$ cat src/rtl/frame_window_buffer.sv
// Sliding window of the last NUM_FRAMES sensor frames for the gesture Core.
// Samples are assembled channel by channel into a staging frame. A complete
// frame is committed into the window only when the Core signals i_ready.
module frame_window_buffer #(
    parameter int unsigned NUM_CH     = 8,
    parameter int unsigned NUM_FRAMES = 5,
    parameter int unsigned DW         = 16
) (
    input  logic          i_clk,
    input  logic          i_rst_n,  // active-high synchronous reset
    input  logic          i_clear,
    input  logic          i_valid,
    input  logic [DW-1:0] i_sample,
    output logic          o_ready,
    input  logic          i_ready,
    output logic [DW-1:0] o_data [0:NUM_FRAMES*NUM_CH-1],
    output logic          o_next,
    output logic [2:0]    o_fill,
    output logic [15:0]   o_frame_cnt
);

    localparam int unsigned NumEntries = NUM_FRAMES * NUM_CH;
    localparam int unsigned ChW        = (NUM_CH > 1) ? $clog2(NUM_CH) : 1;
    localparam logic [ChW-1:0] ChLast  = ChW'(NUM_CH - 1);
    localparam logic [2:0]     FillMax = 3'(NUM_FRAMES);

    typedef enum logic [0:0] {
        StCollect,
        StPending
    } state_e;

    state_e         state_q;
    logic [ChW-1:0] ch_q;
    logic [DW-1:0]  stage_q  [0:NUM_CH-1];
    logic [DW-1:0]  window_q [0:NumEntries-1];
    logic           next_q;
    logic [2:0]     fill_q;
    logic [15:0]    cnt_q;

    // Frame assembly, commit into the window, fill and frame counting.
    always_ff @(posedge i_clk) begin
        if (i_rst_n) begin
            state_q <= StCollect;
            ch_q    <= '0;
            next_q  <= 1'b0;
            fill_q  <= '0;
            cnt_q   <= '0;
            for (int c = 0; c < NUM_CH; c++) stage_q[c] <= '0;
            for (int i = 0; i < NumEntries; i++) window_q[i] <= '0;
        end else if (i_clear) begin
            // Frame counter survives a clear; everything else is flushed.
            state_q <= StCollect;
            ch_q    <= '0;
            next_q  <= 1'b0;
            fill_q  <= '0;
            for (int c = 0; c < NUM_CH; c++) stage_q[c] <= '0;
            for (int i = 0; i < NumEntries; i++) window_q[i] <= '0;
        end else begin
            next_q <= 1'b0;
            unique case (state_q)
                StCollect: begin
                    if (i_valid) begin
                        stage_q[ch_q] <= i_sample;
                        if (ch_q == ChLast) begin
                            ch_q    <= '0;
                            state_q <= StPending;
                        end else begin
                            ch_q <= ch_q + 1'b1;
                        end
                    end
                end
                StPending: begin
                    if (i_ready) begin
                        // Oldest frame drops out, staged frame becomes newest.
                        for (int i = 0; i < NumEntries - NUM_CH; i++) begin
                            window_q[i] <= window_q[i+NUM_CH];
                        end
                        for (int c = 0; c < NUM_CH; c++) begin
                            window_q[NumEntries-NUM_CH+c] <= stage_q[c];
                        end
                        fill_q  <= (fill_q == FillMax) ? fill_q : fill_q + 3'd1;
                        cnt_q   <= cnt_q + 16'd1;
                        // Post-commit fill is full iff pre-commit fill >= NUM_FRAMES-1.
                        next_q  <= (fill_q >= FillMax - 3'd1);
                        state_q <= StCollect;
                    end
                end
                default: state_q <= StCollect;
            endcase
        end
    end

    // Outputs are direct views of registered state.
    always_comb begin
        o_ready     = (state_q == StCollect);
        o_next      = next_q;
        o_fill      = fill_q;
        o_frame_cnt = cnt_q;
        for (int i = 0; i < NumEntries; i++) o_data[i] = window_q[i];
    end

endmodule

$ cat config.mk
export PLATFORM = asap7
export DESIGN_NAME = frame_window_buffer
export DESIGN_NICKNAME = d
export VERILOG_FILES = /design/src/rtl/frame_window_buffer.sv
export SDC_FILE = /design/constraint.sdc
export NUM_CORES = 1
export LEC_CHECK = 0
export BUFFER_PORTS_ARGS = -buffer_cell BUFx2_ASAP7_75t_R
export CAP_MARGIN = 15
export CORE_MARGIN = 0.5
export CORE_UTILIZATION = 39
export CORNER = BC
export DETAILED_ROUTE_END_ITERATION = 10
export PLACE_DENSITY = 0.65
export SLEW_MARGIN = 20
export SYNTH_ARGS = -nofsm -noshare
export SYNTH_HDL_FRONTEND = slang
export SYNTH_SLANG_ARGS = --single-unit
$ cat constraint.sdc
# times in ps, capacitances in fF
create_clock -name i_clk -period 235 [get_ports i_clk]
set_input_delay 23.5 -clock i_clk [delete_from_list [all_inputs] [get_ports i_clk]]
set_output_delay 23.5 -clock i_clk [all_outputs]
set_load 5 [all_outputs]
==> impl_metrics.env, run 1 <==
export IMPL_start_util_pct=39.23
export IMPL_postCtsSetupBuffers=0
export IMPL_die_y_um=33.25
export IMPL_syn_num_nets=2671
export IMPL_grt_pass1_wl_um=14160
export IMPL_clock_sinks=792
export IMPL_gp_congestion=0.5735
export IMPL_crit_buf_inv=3
export IMPL_worstPathCellList="INVx1 > AO21x2 > BUFx6f > BUFx24 > OAI22x1"
export IMPL_relSlewSlack_pct=44.68
export IMPL_critical_path_class="register to register"
export IMPL_dp_hpwl_um=6848
export IMPL_status="complete, but fails checks"
export IMPL_core_sq_mm=0.001034
export IMPL_htreeDepth=2
export IMPL_vias=26425
export IMPL_routed_wl_m3_um=4334
export IMPL_post_route_min_period_ps=239.5
export IMPL_hold_class="input port to register"
export IMPL_setup_tns_ps=-46.14
export IMPL_crit_required_ps=291
export IMPL_dpl_worst_slack_ps=21.86
export IMPL_peakVddDrop_uv=11130
export IMPL_worstMarginPinSlew_ps=177.0
export IMPL_path_delay_family="buffers and inverters"
export IMPL_final_setup_viol_count=17
export IMPL_synth_warnings=1
export IMPL_wl_um=9500
export IMPL_dieWidth_um=33.25
export IMPL_drt_m2_wl_um=3973
export IMPL_period_share_pct=101.9
export IMPL_cts_tree="built"
export IMPL_final_common_cell="DFFHQNx1"
export IMPL_synth_cell_type_count=26
export IMPL_rsz0062_at_grt="no"
export IMPL_dieArea_sq_mm=0.001106
export IMPL_ant_nets=0
export IMPL_drive_above_1_share_pct=28.20
export IMPL_ff2ff_path_depth=5
export IMPL_cp_arrival_ps=296
export IMPL_vias_per_cell=7.152
export IMPL_clock_latency_ps=75
export IMPL_syn_inst=2650
export IMPL_skew_ps=8.427
export IMPL_ys_ff_latch=792
export IMPL_layout_nets=3391
export IMPL_yosysSeqAreaShare_pct=56.93
export IMPL_fmax_mhz=4175
export IMPL_setup_slack_ps=-4.536
export IMPL_overflow=0
export IMPL_max_cap_violations=0
export IMPL_violations="setup timing"
export IMPL_cts_made_buffers=40
export IMPL_wire_per_inst_um=2.571
export IMPL_syn_to_final_growth_pct=18.98
export IMPL_antenna_cells=0
export IMPL_worstSetupPathDepth=5
export IMPL_start_kind="register"
export IMPL_track_usage_pct=9.980
export IMPL_maxSlewViolCount=0
export IMPL_cp_end_kind="register"
export IMPL_dr_pass1_iters=4
export IMPL_dr_wl_m4_um=829
export IMPL_avgSynthCellArea_sq_um=0.1531
export IMPL_ctsRootBufferMaster="BUFx8"
export IMPL_grt_max_degree=76
export IMPL_p_per_area_mw_per_mm2=18540
export IMPL_layout_common_cells="DFFHQNx1 (791), BUFx2 (765), INVx1 (698), OAI22x1 (640), OR3x1 (122)"
export IMPL_io_buffer_count=681
export IMPL_crit_path_max_fanout=75
export IMPL_drtIter0Drc=693
export IMPL_grt_pass1_vias=24268
export IMPL_clkTransAtPathRegs_ps=14
export IMPL_rows=119
export IMPL_io_pins=682
export IMPL_drcViolationCount=0
export IMPL_whs_path_depth=5
export IMPL_cellLeakagePower_nw=277.8
export IMPL_clk_path_buf_depth=3
export IMPL_slowest_stage="DFFHQNx2"
export IMPL_finalHoldViolCount=0
export IMPL_crit_path_max_incr_delay_ps=50
export IMPL_netlist_area_sq_um=405.7
[synthesized netlist by cell type]
| cell type | n | area share [%] |
|---|---|---|
| INVx1 | 698 | 7.5 |
| AO21x1 | 2 | 0.043 |
| OR4x1 | 7 | 0.18 |
| NOR2x1 | 3 | 0.065 |
| AO32x1 | 17 | 0.49 |
| AND2x2 | 11 | 0.24 |
| OAI22x1 | 640 | 23 |
| OAI21x1 | 119 | 3.4 |
| OA21x2 | 2 | 0.050 |
| BUFx3 | 112 | 2.4 |
| OR2x2 | 3 | 0.065 |
| AOI211x1 | 1 | 0.043 |
| BUFx4f | 25 | 0.72 |
| AND3x2 | 1 | 0.025 |
| OR3x1 | 123 | 2.7 |
| OR5x1 | 8 | 0.23 |
| BUFx2 | 47 | 0.84 |
| XNOR2x2 | 3 | 0.12 |
| NOR2x2 | 1 | 0.036 |
| BUFx6f | 2 | 0.072 |
| INVx2 | 1 | 0.014 |
| AND4x1 | 2 | 0.050 |
| DFFHQNx1 | 792 | 57 |
| XNOR2x1 | 6 | 0.26 |
| AND3x1 | 18 | 0.39 |
| NAND2x1 | 6 | 0.13 |
[metal layers]
| layer | track usage, % | part of all wire (%) |
|---|---|---|
| M7 | 0 | 0 |
| M6 | 0 | 0 |
| M5 | 2.273 | 3.8 |
| M4 | 3.023 | 8.7 |
| M3 | 18.82 | 46 |
| M2 | 24.99 | 42 |
[worst paths after layout]
| kind | start | to | slack, ps |
|---|---|---|---|
| worst min-delay path | i_clear | state_q | 11 |
| worst max register to register | state_q | window_q[2][47] | -5 |
| worst max-delay path | state_q | window_q[2][47] | -5 |
| worst min register to register | stage_q[1][13] | window_q[4][29] | 26 |
[worst reg2reg max path: cells and delay by family (launching register included)]
family	cells	stage delay, ps
DFF	1	50
AOI/OAI and AO/OA	2	102
buffers and inverters	3	70
[power by group]
part           switching [mW]  total (mW)  internal, mW
Combinational           0.202       0.263        0.0601
Sequential            0.00509        5.08          5.08
Clock                    1.77        3.60          1.83
Total                    1.97        8.95          6.97
[cell families (layout without fill, tap and decap cells)]
| group | count (synthesis) | after routing | synth area share (%) |
|---|---|---|---|
| and+or+nand+nor | 183 | 183 | 4.054 |
| AOI/OAI and AO/OA | 781 | 781 | 27.05 |
| buffers and inverters | 885 | 1632 | 11.59 |
| xor gates and xnor gates | 9 | 9 | 0.3774 |
| DFF | 792 | 792 | 56.93 |
[flip-flops by register name, indices dropped and copies added, names as in the netlist]
signal,flops
window_q,640
ch_q,3
o_fill,3
o_frame_cnt,16
state_q,1
o_next,1
stage_q,128
[what timing repair did]
item | in CTS | in global routing
endpoints found under the setup margin | 0 | 54
endpoints found under the hold margin | 53 | 0
resized for setup | 0 | 1
hold buffers | 79 | 0
[stage by stage]
step                      power, mW  cells  cell area [sq um]  utilization, %  hold slack (ps)
after floorplan               5.458   2650              405.7               -            28.70
after global placement        5.504   3547              460.3           44.51            34.46
after detailed placement      5.504   3547              460.3           44.51            34.61
after CTS                     8.997   3695              482.7           46.68          0.09442
after global routing          9.117   3695              482.7           46.68            4.691
final                         8.946   3695              482.7           46.68            11.19
[final cells by class]
cell class                      count  area, sq um
Inverter                          699        30.59
Fill cell                        5037        551.4
Timing Repair Buffer              864        68.06
Sequential cell                   792        231.0
Multi-Input combinational cell    973        127.8
Tap cell                          298        8.690
Clock buffer                       59        15.29
Clock inverter                     10        1.312
Power figures use the tool's default switching activity.
==> run 2, diff against run 1 <==
Clock period 235 ps to 230 ps, I/O delays scaled along.
==> run 2 against run 1 <==
Total power is 3.2% higher. Setup slack better by 13 ps. Critical endpoint is now window_q[1][100]. Clock power is 5% higher. The run now ends clean. Wire length is 0.93% lower. First-iteration DRC count is 1.6% lower. Non-clock buffer count is 19 lower. Design area is 0.37% lower.
==> impl_metrics.env, run 2 (same netlist as run 1, synthesis figures left out) <==
export IMPL_layout_nets=3372
export IMPL_layout_common_cells="DFFHQNx1 (791), BUFx2 (764), INVx1 (698), OAI22x1 (640), OR3x1 (122)"
export IMPL_ff2ff_setup_slack_ps=9
export IMPL_drive_above_1_share_pct=27.71
export IMPL_start_util_pct=39.23
export IMPL_dr_pass1_iters=4
export IMPL_maxSlewViolCount=0
export IMPL_drcViolationCount=0
export IMPL_final_cells=3672
export IMPL_multi_input_area_sq_um=127.8
export IMPL_io_pins=682
export IMPL_overflow=0
export IMPL_dp_hpwl_um=6741
export IMPL_cp_common_cell="BUFx6f"
export IMPL_slowest_stage="DFFHQNx2"
export IMPL_antenna_cells=0
export IMPL_worstMarginPinSlew_ps=173.4
export IMPL_crit_required_ps=290
export IMPL_fmax_mhz=4515
export IMPL_post_route_min_period_ps=221.5
export IMPL_clk_path_buf_depth=3
export IMPL_syn_to_final_growth_pct=18.54
export IMPL_hold_class="input port to register"
export IMPL_drtIter0Drc=682
export IMPL_clock_latency_ps=75
export IMPL_path_delay_family="buffers and inverters"
export IMPL_ant_nets=0
export IMPL_rows=119
export IMPL_status="completed"
export IMPL_setup_slack_ps=8.516
export IMPL_max_cap_violations=0
export IMPL_cts_tree="built"
export IMPL_cts_made_buffers=40
export IMPL_grt_pass1_vias=24340
export IMPL_seqCellArea_sq_um=231.0
export IMPL_fillers=4952
export IMPL_wire_per_inst_um=2.563
export IMPL_vias=26323
export IMPL_grt_max_degree=66
export IMPL_rsz0062_at_grt="no"
export IMPL_crit_buf_inv=3
export IMPL_cp_end_kind="register"
export IMPL_vias_per_cell=7.169
export IMPL_cellLeakagePower_nw=275.5
export IMPL_largest_register="window_q"
export IMPL_track_usage_pct=9.885
export IMPL_htreeDepth=2
export IMPL_grt_pass1_wl_um=14060
export IMPL_critical_path_class="register to register"
export IMPL_core_sq_mm=0.001034
export IMPL_largest_reg_flops=640
export IMPL_dieWidth_um=33.25
export IMPL_setup_tns_ps=0
export IMPL_skew_ps=7.597
export IMPL_clkTransAtPathRegs_ps=15
export IMPL_postCtsSetupBuffers=0
export IMPL_die_y_um=33.25
export IMPL_crit_path_max_incr_delay_ps=53
export IMPL_worstPathCellList="INVx1 > AO21x2 > BUFx6f > BUFx6f > OAI22x1"
export IMPL_period_share_pct=96.30
export IMPL_cp_arrival_ps=281
export IMPL_dp_cells=3530
export IMPL_clock_sinks=792
export IMPL_ctsRootBufferMaster="BUFx8"
export IMPL_start_kind="register"
export IMPL_gp_congestion=0.5743
export IMPL_io_buffer_count=681
export IMPL_finalHoldViolCount=0
export IMPL_final_common_cell="DFFHQNx1"
export IMPL_dpl_worst_slack_ps=19.41
export IMPL_final_setup_viol_count=0
export IMPL_p_per_area_mw_per_mm2=19200
export IMPL_dieArea_sq_mm=0.001106
export IMPL_peakVddDrop_uv=9644
export IMPL_relSlewSlack_pct=45.82
export IMPL_crit_path_max_fanout=44
export IMPL_wl_um=9412
run 2: cell count changes in the layout (fill, tap and decap cells not counted), sizes merged:
cell / change
INV: -2
CKINVDC: -2
BUF: -19
run 2: cell type report:
cell class                 count  share of cell area (%)
timing repair buffer         845                   13.76
clock buffer                  59                   3.347
clock inverter                 6                  0.1243
multi-input combinational    973                   26.57
sequential                   792                   48.03
inverter                     699                   6.361
tap                          298                   1.807
run 2: path summary, 6_finish.rpt:
path             startpoint               end  cells after the start
max                 state_q  window_q[1][100]                      5
min                 i_valid           ch_q[1]                      5
max reg2reg         state_q  window_q[1][100]                      5
min reg2reg  stage_q[3][14]   window_q[4][62]                      1
run 2: metal layers:
layer / share of wire (%) / up-vias / wire, um / GRT usage, %
M6: 0 / 0 / 0 / 0
M2: 41 / 14270 / 3884 / 24.27
M4: 8.8 / 444 / 830 / 3.092
M5: 3.8 / 2 / 354 / 2.240
M3: 46 / 1489 / 4342 / 18.96
M1: - / 10118 / - / -
M7: 0 / - / 0 / 0
run 2: what timing repair did:
item	in CTS	in global routing
hold buffers	77	0
hold endpoints to repair	46	0
gates resized for setup	0	1
setup endpoints to repair	0	52
run 2: worst register-to-register path: cells and delay by family, from the launching register on:
kind / cells / stage delay (ps)
compound gates: 2 / 93
buf+inv: 3 / 62
flops: 1 / 53
run 2: through the flow:
stage	total power [mW]	utilization (%)	cell area, sq um	hold slack, ps
global placement	5.619	44.35	458.6	34.45
detailed placement	5.619	44.35	458.6	34.63
CTS	9.282	46.50	480.9	0.3111
finish	9.231	46.50	480.9	5.003
floorplan	5.577	-	405.7	28.20
global route	9.400	46.50	480.9	2.942
run 2: power by group:
part	total (mW)	internal [mW]	switching [mW]
sequential	5.20	5.19	0.00530
clock	3.77	1.98	1.79
combinational	0.264	0.0579	0.206
==> run 3, diff against run 2 <==
Settings changed: PLACE_DENSITY 0.65 to not set.
==> run 3 against run 2 <==
The flow now finishes with violations (setup timing). Setup slack got worse by 18 ps. Sequential share of layout area fell by 0.40 points. Maximum frequency shrank 7.5%. Critical path type unchanged. Die area did not move. Critical path depth is 1 lower. Combinational power rose by 3%. Register-to-register slack worse by 18 ps. Clock skew grew 1.4 ps. Hold slack improved by 1.8 ps. Utilization is 0.39 points higher.
==> impl_metrics.env, run 3 (same netlist as run 1, synthesis figures left out) <==
export IMPL_hold_class="input port to register"
export IMPL_critical_path_class="register to register"
export IMPL_grt_max_degree=88
export IMPL_dp_cells=3541
export IMPL_fmax_mhz=4177
export IMPL_cp_end_kind="register"
export IMPL_dieWidth_um=33.25
export IMPL_wire_per_inst_um=2.580
export IMPL_cts_made_buffers=41
export IMPL_vias=26252
export IMPL_post_route_min_period_ps=239.4
export IMPL_peakVddDrop_uv=9650
export IMPL_final_cells=3698
export IMPL_layout_common_cells="DFFHQNx1 (791), BUFx2 (764), INVx1 (698), OAI22x1 (640), OR3x1 (122)"
export IMPL_period_share_pct=104.1
export IMPL_gp_congestion=0.5715
export IMPL_worstMarginPinSlew_ps=208.8
export IMPL_ctsRootBufferMaster="BUFx8"
export IMPL_worstPathCellList="INVx1 > AO21x2 > BUFx24 > OAI22x1"
export IMPL_io_buffer_count=681
export IMPL_fin_area_sq_um=484.9
export IMPL_final_common_cell="DFFHQNx1"
export IMPL_power_mw=9.451
export IMPL_crit_path_max_fanout=61
export IMPL_drtIter0Drc=704
export IMPL_start_kind="register"
export IMPL_track_usage_pct=10.03
export IMPL_skew_ps=9.015
export IMPL_clkTransAtPathRegs_ps=17
export IMPL_cp_arrival_ps=297
export IMPL_crit_path_max_incr_delay_ps=47
export IMPL_grt_pass1_vias=24430
export IMPL_layout_nets=3391
export IMPL_dr_pass1_iters=4
export IMPL_antenna_cells=0
export IMPL_die_y_um=33.25
export IMPL_overflow=0
export IMPL_status="complete, but fails checks"
export IMPL_place_area_sq_um=459.7
export IMPL_syn_to_final_growth_pct=19.53
export IMPL_clock_latency_ps=77
export IMPL_cts_tree="built"
export IMPL_core_sq_mm=0.001034
export IMPL_drcViolationCount=0
export IMPL_relSlewSlack_pct=34.76
export IMPL_drive_above_1_share_pct=28.26
export IMPL_cellLeakagePower_nw=279.7
export IMPL_rsz0062_at_grt="no"
export IMPL_largest_reg_flops=640
export IMPL_vias_per_cell=7.099
export IMPL_start_util_pct=39.23
export IMPL_p_per_area_mw_per_mm2=19490
export IMPL_clock_sinks=792
export IMPL_ant_nets=0
export IMPL_largest_register="window_q"
export IMPL_fin_util_pct=46.89
export IMPL_wl_um=9539
export IMPL_max_cap_violations=0
export IMPL_setup_slack_ps=-9.428
export IMPL_grt_pass1_wl_um=14270
export IMPL_io_pins=682
export IMPL_violations="setup timing"
export IMPL_finalHoldViolCount=0
export IMPL_maxSlewViolCount=0
export IMPL_slowest_stage="DFFHQNx2"
export IMPL_fillers=5172
export IMPL_dieArea_sq_mm=0.001106
export IMPL_dp_hpwl_um=6798
export IMPL_clk_path_buf_depth=3
export IMPL_final_setup_viol_count=26
export IMPL_htreeDepth=2
export IMPL_crit_required_ps=288
export IMPL_rows=119
-- run 3: worst max-delay path, delay by kind of cell (launching register included) --
family                 cells  cell delay (ps)
AOI/OAI and AO/OA          2               63
DFF                        1               47
buffers and inverters      2               42
-- run 3: final timing paths --
path	from	endpoint	slack, ps	depth (start not counted)
max	state_q	window_q[1][6]	-9	4
min	i_valid	ch_q[0]	7	5
max reg2reg	state_q	window_q[1][6]	-9	4
min reg2reg	stage_q[3][14]	window_q[4][62]	27	1
-- run 3: area by class of cell --
| cell class | instances | area (sq um) | share of cell area [%] |
|---|---|---|---|
| clock inverters | 5 | 1.298 | 0.2676 |
| inverters | 699 | 30.59 | 6.308 |
| flip-flops and latches | 792 | 231.0 | 47.63 |
| repair buffers | 863 | 68.18 | 14.06 |
| well taps | 298 | 8.690 | 1.792 |
| multi-input cells | 973 | 127.8 | 26.35 |
| clock buffers | 68 | 17.41 | 3.590 |
-- run 3: layer usage --
layer	wire length (um)	vias up	track usage, %	part of all wire [%]
M7	0	-	0	0
M6	0	0	0	0
M5	358	4	2.180	3.8
M4	762	447	3.155	8.0
M3	4426	1353	19.23	46
M2	3992	14284	24.70	42
M1	-	10164	-	-
-- run 3: through the flow --
step	hold slack, ps	setup TNS (ps)	setup slack [ps]
3_5_place_dp	34.60	0	12.19
2_1_floorplan	28.20	0	23.30
4_1_cts	1.090	0	8.158
5_1_grt	5.078	0	6.420
3_3_place_gp	34.40	0	9.480
6_report	6.837	-109.6	-9.428
-- run 3: power by group --
part	total [mW]	internal, mW	switching [mW]
clock	3.98	2.13	1.85
combinational	0.272	0.0646	0.207
sequential	5.20	5.19	0.00554
-- run 3: timing repair --
action,in CTS,in global routing
endpoints found under the setup margin,0,188
setup buffers,0,6
hold buffers,77,0
endpoints found under the hold margin,78,0
gates resized for setup,0,1
